[config.mk]
export PLATFORM = ihp-sg13g2
export DESIGN_NAME = acc_output_buffer
export DESIGN_NICKNAME = d
export VERILOG_FILES = /design/src/rtl/acc_output_buffer.sv
export SDC_FILE = /design/constraint.sdc
export NUM_CORES = 1
export LEC_CHECK = 0
export BUFFER_PORTS_ARGS = -buffer_cell sg13g2_buf_2
export CAP_MARGIN = 20
export CORE_MARGIN = 20
export CORE_UTILIZATION = 66
export DETAILED_ROUTE_END_ITERATION = 10
export GPL_TIMING_DRIVEN = 0
export HOLD_SLACK_MARGIN = 0.15
export PLACE_DENSITY = 0.94
export SLEW_MARGIN = 40
export SYNTH_ARGS = -nofsm -noshare
export SYNTH_HDL_FRONTEND = slang
export SYNTH_SLANG_ARGS = --single-unit
[constraint.sdc]
create_clock -name clk -period 2.26 [get_ports clk]
set_input_delay 0.113 -clock clk [delete_from_list [all_inputs] [get_ports clk]]
set_output_delay 0.113 -clock clk [all_outputs]
set_load 0.05 [all_outputs]
[src/rtl/acc_output_buffer.sv]
// Output buffer behind the accumulator: captures finished results into a small register file
// and drains a wrap-around address range to the host over a valid/ready stream.
module acc_output_buffer #(
  parameter int unsigned DEPTH  = 16,
  parameter int unsigned ADDR_W = 4,
  parameter int unsigned DATA_W = 32
) (
  input  logic              clk,
  input  logic              rst,
  input  logic              wr_en,
  input  logic [ADDR_W-1:0] wr_addr,
  input  logic [DATA_W-1:0] wr_data,
  input  logic              drain_start,
  input  logic [ADDR_W-1:0] drain_base,
  input  logic [ADDR_W:0]   drain_len,
  output logic              out_valid,
  input  logic              out_ready,
  output logic [DATA_W-1:0] out_data,
  output logic [ADDR_W-1:0] out_addr,
  output logic              busy,
  output logic              done,
  output logic [DEPTH-1:0]  entry_valid,
  output logic              overwrite_err,
  output logic              underrun_err,
  input  logic              err_clear
);

  typedef enum logic [1:0] {StIdle, StFetch, StPresent, StDone} state_e;

  state_e              state_q;
  logic [ADDR_W-1:0]   ptr_q;
  logic [ADDR_W:0]     remaining_q;
  logic [ADDR_W:0]     len_clamped;
  logic [DATA_W-1:0]   mem [DEPTH];
  logic [DEPTH-1:0]    entry_valid_q, entry_valid_d;
  logic                handshake, wr_hit, underrun_hit;

  assign handshake = (state_q == StPresent) && out_ready;

  // A write landing on the entry being released by this handshake is not an overwrite.
  assign wr_hit       = wr_en && entry_valid_q[wr_addr] && !(handshake && (wr_addr == ptr_q));
  assign underrun_hit = (state_q == StFetch) && !entry_valid_q[ptr_q];

  assign len_clamped = (drain_len > (ADDR_W+1)'(DEPTH)) ? (ADDR_W+1)'(DEPTH) : drain_len;

  always_comb begin
    entry_valid_d = entry_valid_q;
    if (handshake) entry_valid_d[ptr_q] = 1'b0;
    if (wr_en)     entry_valid_d[wr_addr] = 1'b1;
  end

  always_ff @(posedge clk) begin
    if (wr_en) mem[wr_addr] <= wr_data;
  end

  always_ff @(posedge clk or negedge rst) begin
    if (!rst) begin
      entry_valid_q <= '0;
      overwrite_err <= 1'b0;
      underrun_err  <= 1'b0;
    end else begin
      entry_valid_q <= entry_valid_d;
      overwrite_err <= (overwrite_err && !err_clear) || wr_hit;
      underrun_err  <= (underrun_err && !err_clear) || underrun_hit;
    end
  end

  always_ff @(posedge clk or negedge rst) begin
    if (!rst) begin
      state_q     <= StIdle;
      ptr_q       <= '0;
      remaining_q <= '0;
      out_data    <= '0;
      out_addr    <= '0;
    end else begin
      unique case (state_q)
        StIdle: begin
          if (drain_start && (drain_len != '0)) begin
            ptr_q       <= drain_base;
            remaining_q <= len_clamped;
            state_q     <= StFetch;
          end
        end
        StFetch: begin
          out_data <= mem[ptr_q];
          out_addr <= ptr_q;
          state_q  <= StPresent;
        end
        StPresent: begin
          if (out_ready) begin
            ptr_q       <= ptr_q + ADDR_W'(1);
            remaining_q <= remaining_q - (ADDR_W+1)'(1);
            state_q     <= (remaining_q == (ADDR_W+1)'(1)) ? StDone : StFetch;
          end
        end
        StDone:  state_q <= StIdle;
        default: state_q <= StIdle;
      endcase
    end
  end

  assign out_valid   = (state_q == StPresent);
  assign busy        = (state_q != StIdle);
  assign done        = (state_q == StDone);
  assign entry_valid = entry_valid_q;

endmodule

==> out/metrics.yaml, run 1 <==
min_path:
  hold_start: "wr_addr[3]"
  hold_depth: 5
  min-delay-path-class: "in -> reg"
layout:
  multi_input_area_um2: 18300
  drive_gt1_share_pct: 12.8
  instances_no_fill: 2926
  final_cell_area_um2: 61300
  area_growth_pct: 21.4
  seq_area_um2: 28300
  fin_nets: 2970
  num_antenna_cells: 0
  fin_util_pct: 81.5
  fillers: 2130
synthesis:
  synth_top_area_share_pct: 55.9
  synth_cell_types: 37
  syn_avg_cell_area_um2: 24.9
  synthTopCellsByCount: "dfrbpq_1 (577), mux2_1 (574), a21oi_1 (88)"
  ys_top_cells_by_area: "dfrbpq_1 (56%), mux2_1 (21%), mux4_1 (5.3%)"
  yosysSeqAreaShare_pct: 55.9
  syn_inst: 2030
  ys_warn_count: 1
  syn-cell-area_um2: 50500
  synth-main-ff-cell: "dfrbpq_1"
  ys_ff_latch: 577
  yosysMostFrequentCell: "dfrbpq_1"
  synth.largest_area_cell: "dfrbpq_1"
clocking:
  clk_latency_ns: 0.43
  cts_sinks: 577
  h-tree-depth: 4
  cts_setup_buffers: 0
  cts_buffers: 90
  root_buffer: "buf_8"
  cts.path.max_buffers: 3
  tritoncts: "built"
  clk_pin_slew_ns: 0.03
grt:
  grt_pass1_wl_mm: 194
  grt.overflow.total: 0
  gr-usage-all-layers_pct: 17.7
  grt_pass1_vias: 21000
  grt_antenna_before_repair: 0
  grt_max_degree: 17
timing:
  slew_viol_final: 0
  fmax_ghz: 0.455
  drv_fanout: 1
  hold_viol: 0
  grt_setup_unrepaired: "no"
  period_share_pct: 97.3
  finClkSkew_ns: 0.0109
  finalSetupTns_ns: 0
  slew_headroom_pct: 76.7
  period_needed_ns: 2.20
  holdWs_ns: 0.230
  setup_viol_count_final: 0
  tightest_slew_ns: 0.584
  fin_ws_ns: 0.0601
detailed_routing:
  drt-initial-drc-count: 2353
  remaining_drc_errors: 0
  viasPerCell: 7.34
  wl_per_cell_um: 47.2
  dr.pass1.iters: 5
  vias: 21500
  detail-route-antenna-nets: 0
  routed_wl_mm: 138
critical_path:
  arrival_ns: 2.50
  cp-startpoint: "ptr_q[0]"
  cp_max_fo: 8
  end_kind: "register"
  critPathKind: "reg -> reg"
  r2r_slack_ns: 0.06
  reg2reg_depth: 11
  critPathLaunchType: "register"
  r2r_start: "ptr_q[0]"
  cp.required_ns: 2.56
floorplan:
  num_rows: 72
  taps: 0
  coreArea_um2: 75200
  start_util_pct: 67.2
  die_w_um: 317
  die_h_um: 317
  io_pins: 108
  dieArea_um2: 100000
pwr:
  total_power_mw: 38.8
  p_per_area_nw_per_um2: 632
  vdd_drop_max_mv: 16.9
  p_leak_nw: 1500
place:
  place.gp.congestion: 0.469
  preCtsSetupSlack_ns: -0.423
  dp_hpwl_mm: 89.4
  portBuffers: 72
  placed_cell_area_um2: 56100
  post-place-cells: 2778
outcome:
  status: "finished with violations"
  violations: "max-fanout violations"
run:
  drv_cap: 0
-- power by group --
group | total (mW) | switching [mW] | internal, mW
sequential | 18.5 | 1.25 | 17.3
clock | 9.55 | 3.28 | 6.27
combinational | 10.7 | 5.81 | 4.90
total | 38.8 | 10.3 | 28.4
-- path summary, 6_finish.rpt --
path	end
setup reg to reg	entry_valid[13]
max in group asynchronous	entry_valid[4]
setup / recovery	entry_valid[13]
hold / removal	mem[4][0]
min in group asynchronous	out_data[18]
hold reg to reg	out_data[17]
-- critical path: stages (launching register included) --
cell,delay [ns]
dfrbpq_1,0.19
buf_8,0.09
buf_16,0.07
buf_2,0.22
buf_16,0.14
buf_2,0.28
buf_16,0.16
buf_2,0.24
nand4_1,0.22
buf_2,0.17
o21ai_1,0.18
nand2b_1,0.10
-- final cells by class --
class                      instances  area share [%]
buffer                           225            6.21
clock buffer                      98            7.21
clock inverter                     1         0.00887
inverter                          32           0.308
multi-input combinational       1195            29.8
sequential                       577            46.1
tie                              512            6.06
timing repair buffer             286            4.36
-- cell usage in the layout, fill, tap and decap left out, types with 56 or more instances in the layout --
| cell | count |
|---|---|
| and2_1 | 81 |
| mux2_1 | 574 |
| buf_16 | 110 |
| tiehi | 512 |
| a22oi_1 | 56 |
| dfrbpq_1 | 577 |
| buf_1 | 224 |
| buf_8 | 84 |
| o21ai_1 | 64 |
| a21oi_1 | 88 |
| buf_2 | 102 |
| nor2_1 | 80 |
| mux4_1 | 70 |
-- registers in the layout, indices dropped and copies added, names as in the netlist --
name	count
state_q	2
ptr_q	4
remaining_q	5
entry_valid	16
overwrite_err	1
out_addr	4
out_data	32
mem	512
underrun_err	1
-- kinds of logic (layout without fill, tap and decap cells) --
| group | count (synthesis) | after routing | synth area share, % |
|---|---|---|---|
| AO/OA/AOI/OAI | 214 | 214 | 4.10 |
| XOR/XNOR | 4 | 4 | 0.115 |
| buffers and inverters | 257 | 642 | 7.91 |
| flip-flops | 577 | 577 | 55.9 |
| multiplexers | 644 | 644 | 25.9 |
| other | 1 | 512 | 0.0144 |
| AND/OR/NAND/NOR | 333 | 333 | 6.04 |
-- per-layer routing --
layer,share of wire (%),wire length (µm),GRT usage [%]
Metal2,47,64700,43.8
Metal3,38,52700,24.0
Metal4,14,19700,5.24
Metal5,0.67,925,0.234
-- repair_timing --
item,in CTS,in global routing
endpoints found under the setup margin,40,26
hold buffers,49,0
hold endpoints to repair,269,0
resized for setup,6,6
(Power assumes the default switching activity.)
==> run 2, diff against run 1 <==
Settings changed: CORE_ASPECT_RATIO set to 1.5.
==> out/metrics.yaml, run 2 (synthesized netlist as in run 1, its figures left out) <==
outcome:
  status: "finished with violations"
  violations: "max-fanout violations"
clocking:
  cts_buffers: 90
  tritoncts: "built"
  h-tree-depth: 4
  cts_sinks: 577
  cts.path.max_buffers: 3
  clk_latency_ns: 0.34
  clk_pin_slew_ns: 0.03
  root_buffer: "buf_16"
layout:
  final_cell_area_um2: 61300
  layout.cells.most_common: "dfrbpq_1"
  fin_nets: 2966
  largest_register: "mem"
  fillers: 2073
  largest_reg_flops: 512
  instances_no_fill: 2922
  final_cell_mix: "dfrbpq_1 (577), mux2_1 (574), tiehi (512)"
  drive_gt1_share_pct: 12.9
  num_antenna_cells: 0
  area_growth_pct: 21.3
floorplan:
  die_h_um: 379
  taps: 0
  coreArea_um2: 75000
  num_rows: 88
  die_w_um: 266
  start_util_pct: 67.3
  io_pins: 108
  dieArea_um2: 101000
critical_path:
  cp-startpoint: "ptr_q[0]"
  r2r_end: "out_data[29]"
  arrival_ns: 2.29
  cpPeakStageDelay_ns: 0.31
  critical_path.cell_chain: "buf_8, buf_16, buf_2, buf_16, buf_2, buf_16, buf_2, mux4_1, a22oi_1, a22oi_1"
  cp.required_ns: 2.43
  r2r_start: "ptr_q[0]"
  critPathLaunchType: "register"
  critPathKind: "reg -> reg"
  end_kind: "register"
  critPathTopFamily: "buffers and inverters"
  reg2reg_depth: 10
  cpMaxStageDelayCell: "mux4_1"
  r2r_slack_ns: 0.13
  path_buf_inv: 7
  cp_max_fo: 8
detailed_routing:
  wl_per_cell_um: 46.1
  dr.pass1.iters: 5
  drt-initial-drc-count: 2096
  detail-route-antenna-nets: 0
  wl_metal4_mm: 21.0
  remaining_drc_errors: 0
  viasPerCell: 7.30
  routed_wl_mm: 135
  wl_metal2_mm: 64.6
  dr_wl_metal3_mm: 48.7
  routed.top_layer: "Metal5"
  vias: 21300
place:
  dp_hpwl_mm: 91.3
  post-place-cells: 2778
  placed_cell_area_um2: 56100
  portBuffers: 72
  place.gp.congestion: 0.484
grt:
  grt.overflow.total: 0
  gr-usage-all-layers_pct: 17.3
  grt_pass1_vias: 21000
  grt_pass1_wl_mm: 190
  grt_antenna_before_repair: 0
  grt_max_degree: 17
pwr:
  vdd_drop_max_mv: 19.7
  comb_power_share_pct: 27.5
  seqPwrFrac_pct: 47.8
  switchingPower_mw: 10.1
  p_leak_nw: 1500
  clkPwrFrac_pct: 24.7
  internal-power_mw: 28.4
  total_power_mw: 38.6
  p_per_area_nw_per_um2: 629
  switching_share_pct: 26.3
timing:
  setup_viol_count_final: 0
  period_needed_ns: 2.13
  period_share_pct: 94.1
  tightest_slew_ns: 0.603
  grt_setup_unrepaired: "no"
  drv_fanout: 1
  fmax_ghz: 0.470
  slew_headroom_pct: 75.9
  slew_viol_final: 0
  hold_viol: 0
  finClkSkew_ns: 0.0280
min_path:
  min-delay-path-class: "in -> async"
run:
  drv_cap: 0
## run 2: timing repair
item                                    4_1_cts  5_1_grt
endpoints found under the hold margin       217        0
setup buffers                                 0        0
endpoints found under the setup margin       34       14
hold buffers                                 45        0
resized for setup                             7        7
## run 2: final cells by class
type / instances / area [µm²] / share of cell area, %
Clock inverter: 1 / 5.44 / 0.00888
Sequential cell: 577 / 28300 / 46.1
Timing Repair Buffer: 282 / 2610 / 4.26
Inverter: 32 / 189 / 0.308
Clock buffer: 98 / 4450 / 7.25
Buffer: 225 / 3810 / 6.21
Tie cell: 512 / 3720 / 6.06
Multi-Input combinational cell: 1195 / 18300 / 29.8
## run 2: power groups by stage
| stage | combinational (mW) | clock, mW | sequential (mW) |
|---|---|---|---|
| 2_1_floorplan | 6.29 | 0 | 18.7 |
| 3_3_place_gp | 9.06 | 0 | 18.2 |
| 4_1_cts | 10.3 | 9.43 | 18.4 |
| 3_5_place_dp | 9.96 | 0 | 18.4 |
| 6_report | 10.6 | 9.53 | 18.4 |
| 5_1_grt | 11.0 | 9.78 | 18.6 |
## run 2: worst max path at each step
stage	to	slack, ns	cells after the start
after global routing	out_data[29]	0.03	10
after CTS	out_data[28]	0.05	10
after global placement	out_data[18]	0.91	1
after detailed placement	out_data[16]	-0.38	10
after floorplan	ptr_q[0]	1.09	8
final	out_data[29]	0.13	10
## run 2: metal layers
layer | GRT usage (%) | up-vias
Metal5 | 0 | -
Metal4 | 6.29 | 57
Metal3 | 22.2 | 1819
Metal2 | 43.4 | 10400
Metal1 | - | 9014
## run 2: worst reg2reg max path: stages (launching register included)
cell	delay (ns)
dfrbpq_1	0.19
buf_8	0.09
buf_16	0.07
buf_2	0.23
buf_16	0.14
buf_2	0.28
buf_16	0.16
buf_2	0.24
mux4_1	0.32
a22oi_1	0.13
a22oi_1	0.13
## run 2: stage by stage
stage	util (%)	setup slack [ns]	TNS, ns	hold slack, ns
2_1_floorplan	-	1.09	0	0.210
3_3_place_gp	73.2	0.913	0	0.271
3_5_place_dp	74.7	-0.376	-8.81	0.275
4_1_cts	81.7	0.0494	0	0.218
5_1_grt	81.7	0.0269	0	0.169
6_report	81.7	0.133	0	0.248
==> run 3, diff against run 2 <==
Settings changed: BUFFER_PORTS_ARGS -buffer_cell sg13g2_buf_2 to not set, CORE_ASPECT_RATIO 1.5 to 0.75, CORE_UTILIZATION 66 to 67, DONT_BUFFER_PORTS set to 1.
==> out/metrics.yaml, run 3 (synthesized netlist as in run 1, its figures left out) <==
layout:
  seq_area_um2: 28300
  instances_no_fill: 2861
  fillers: 2109
  layout.cells.most_common: "dfrbpq_1"
  largest_register: "mem"
  drive_gt1_share_pct: 10.5
  multi_input_area_um2: 18300
  fin_util_pct: 81.9
  fin_nets: 2902
  final_cell_mix: "dfrbpq_1 (577), mux2_1 (574), tiehi (512)"
  area_growth_pct: 20.3
  largest_reg_flops: 512
timing:
  period_share_pct: 98.2
  slew_headroom_pct: 78.7
  hold_viol: 0
  period_needed_ns: 2.22
  drv_fanout: 1
  slew_viol_final: 0
  grt_setup_unrepaired: "no"
  finClkSkew_ns: 0.0174
  setup_viol_count_final: 0
  fmax_ghz: 0.450
  tightest_slew_ns: 0.534
  holdWs_ns: 0.244
detailed_routing:
  routed_wl_mm: 134
  viasPerCell: 7.25
  remaining_drc_errors: 0
  dr.pass1.iters: 5
  dr_wl_metal3_mm: 56.4
  vias: 20700
  wl_metal4_mm: 13.8
  routed.top_layer: "Metal5"
  detail-route-antenna-nets: 0
  drt-initial-drc-count: 2237
  wl_per_cell_um: 46.8
  wl_metal2_mm: 62.7
min_path:
  min-delay-path-class: "in -> reg"
floorplan:
  coreArea_um2: 74200
  taps: 0
  die_h_um: 278
  io_pins: 108
  dieArea_um2: 99200
  start_util_pct: 68.1
  die_w_um: 357
  num_rows: 62
outcome:
  status: "finished with violations"
  violations: "max-fanout violations"
critical_path:
  end_kind: "register"
  cpPeakStageDelay_ns: 0.31
  cp.required_ns: 2.45
  arrival_ns: 2.41
  critical_path.cell_chain: "buf_8, buf_8, buf_2, buf_8, buf_2, buf_8, buf_1, mux4_1, a22oi_1, a22oi_1"
  critPathKind: "reg -> reg"
  critPathLaunchType: "register"
  cp_max_fo: 8
  cpMaxStageDelayCell: "buf_1"
  crit_top_cell: "buf_8"
grt:
  grt.overflow.total: 0
  gr-usage-all-layers_pct: 16.6
  grt_pass1_wl_mm: 182
  grt_max_degree: 66
  grt_pass1_vias: 20100
  grt_antenna_before_repair: 1
place:
  dp_hpwl_mm: 86.8
  place.gp.congestion: 0.475
  post-place-cells: 2695
  portBuffers: 0
clocking:
  clk_pin_slew_ns: 0.03
  cts_buffers: 90
  h-tree-depth: 4
  tritoncts: "built"
  root_buffer: "buf_16"
  cts.path.max_buffers: 3
  cts_sinks: 577
  clk_latency_ns: 0.34
pwr:
  total_power_mw: 38.4
  vdd_drop_max_mv: 13.0
  comb_power_share_pct: 24.8
  seqPwrFrac_pct: 50.3
  p_leak_nw: 1460
  p_per_area_nw_per_um2: 632
  switchingPower_mw: 10.2
  clkPwrFrac_pct: 25.0
  internal-power_mw: 28.2
  switching_share_pct: 26.5
run:
  drv_cap: 0
[run 3: cell type report]
| cell class | count | share of cell area (%) |
|---|---|---|
| diodes | 3 | 0.0269 |
| plain buffers | 225 | 6.26 |
| clock buffers | 98 | 7.31 |
| clock inverters | 1 | 0.00895 |
| inverters | 32 | 0.310 |
| multi-input cells | 1195 | 30.0 |
| flip-flops and latches | 577 | 46.5 |
| tie cells | 512 | 6.11 |
| repair buffers | 218 | 3.42 |
[run 3: worst max-delay path: cells and delay by family (launching register included)]
kind | cells | cell delay, ns
DFF | 1 | 0.19
AOI/OAI and AO/OA | 2 | 0.27
buffers and inverters | 7 | 1.34
muxes | 1 | 0.24
[run 3: layer usage]
layer   vias up  GRT usage [%]
Metal2    10200           39.7
Metal5        -          0.162
Metal4      100           2.32
Metal1     8884              -
Metal3     1584           25.9
[run 3: what timing repair did]
item | in CTS | in global routing
setup buffers | 0 | 0
endpoints found under the hold margin | 292 | 0
gates resized for setup | 6 | 4
hold buffers | 53 | 0
setup endpoints to repair | 40 | 17
pin swaps | 0 | 0
[run 3: path summary, 6_finish.rpt]
path | start | end | slack [ns] | cells after the start
max | ptr_q[1] | out_data[1] | 0.04 | 10
min | wr_en | mem[3][0] | 0.24 | 5
max reg2reg | ptr_q[1] | out_data[1] | 0.04 | 10
min reg2reg | remaining_q[4] | remaining_q[4] | 0.30 | 2
max in group asynchronous | rst | entry_valid[0] | 0.81 | 5
min in group asynchronous | rst | out_data[8] | 0.69 | 2
[run 3: stage by stage]
step	area [µm²]	setup TNS, ns	setup slack, ns
2_1_floorplan	54200	0	1.09
3_3_place_gp	54200	0	0.905
3_5_place_dp	55400	-6.54	-0.336
4_1_cts	60700	0	0.0109
5_1_grt	60800	0	0.00876
6_report	60800	0	0.0396
[run 3: power groups by stage]
stage | clock network (mW) | registers, mW | logic, mW
floorplan | 0 | 18.7 | 6.29
detailed placement | 0 | 19.2 | 8.61
CTS | 9.42 | 19.2 | 9.03
finish | 9.58 | 19.3 | 9.51
global placement | 0 | 19.0 | 7.87
global route | 9.82 | 19.4 | 9.87
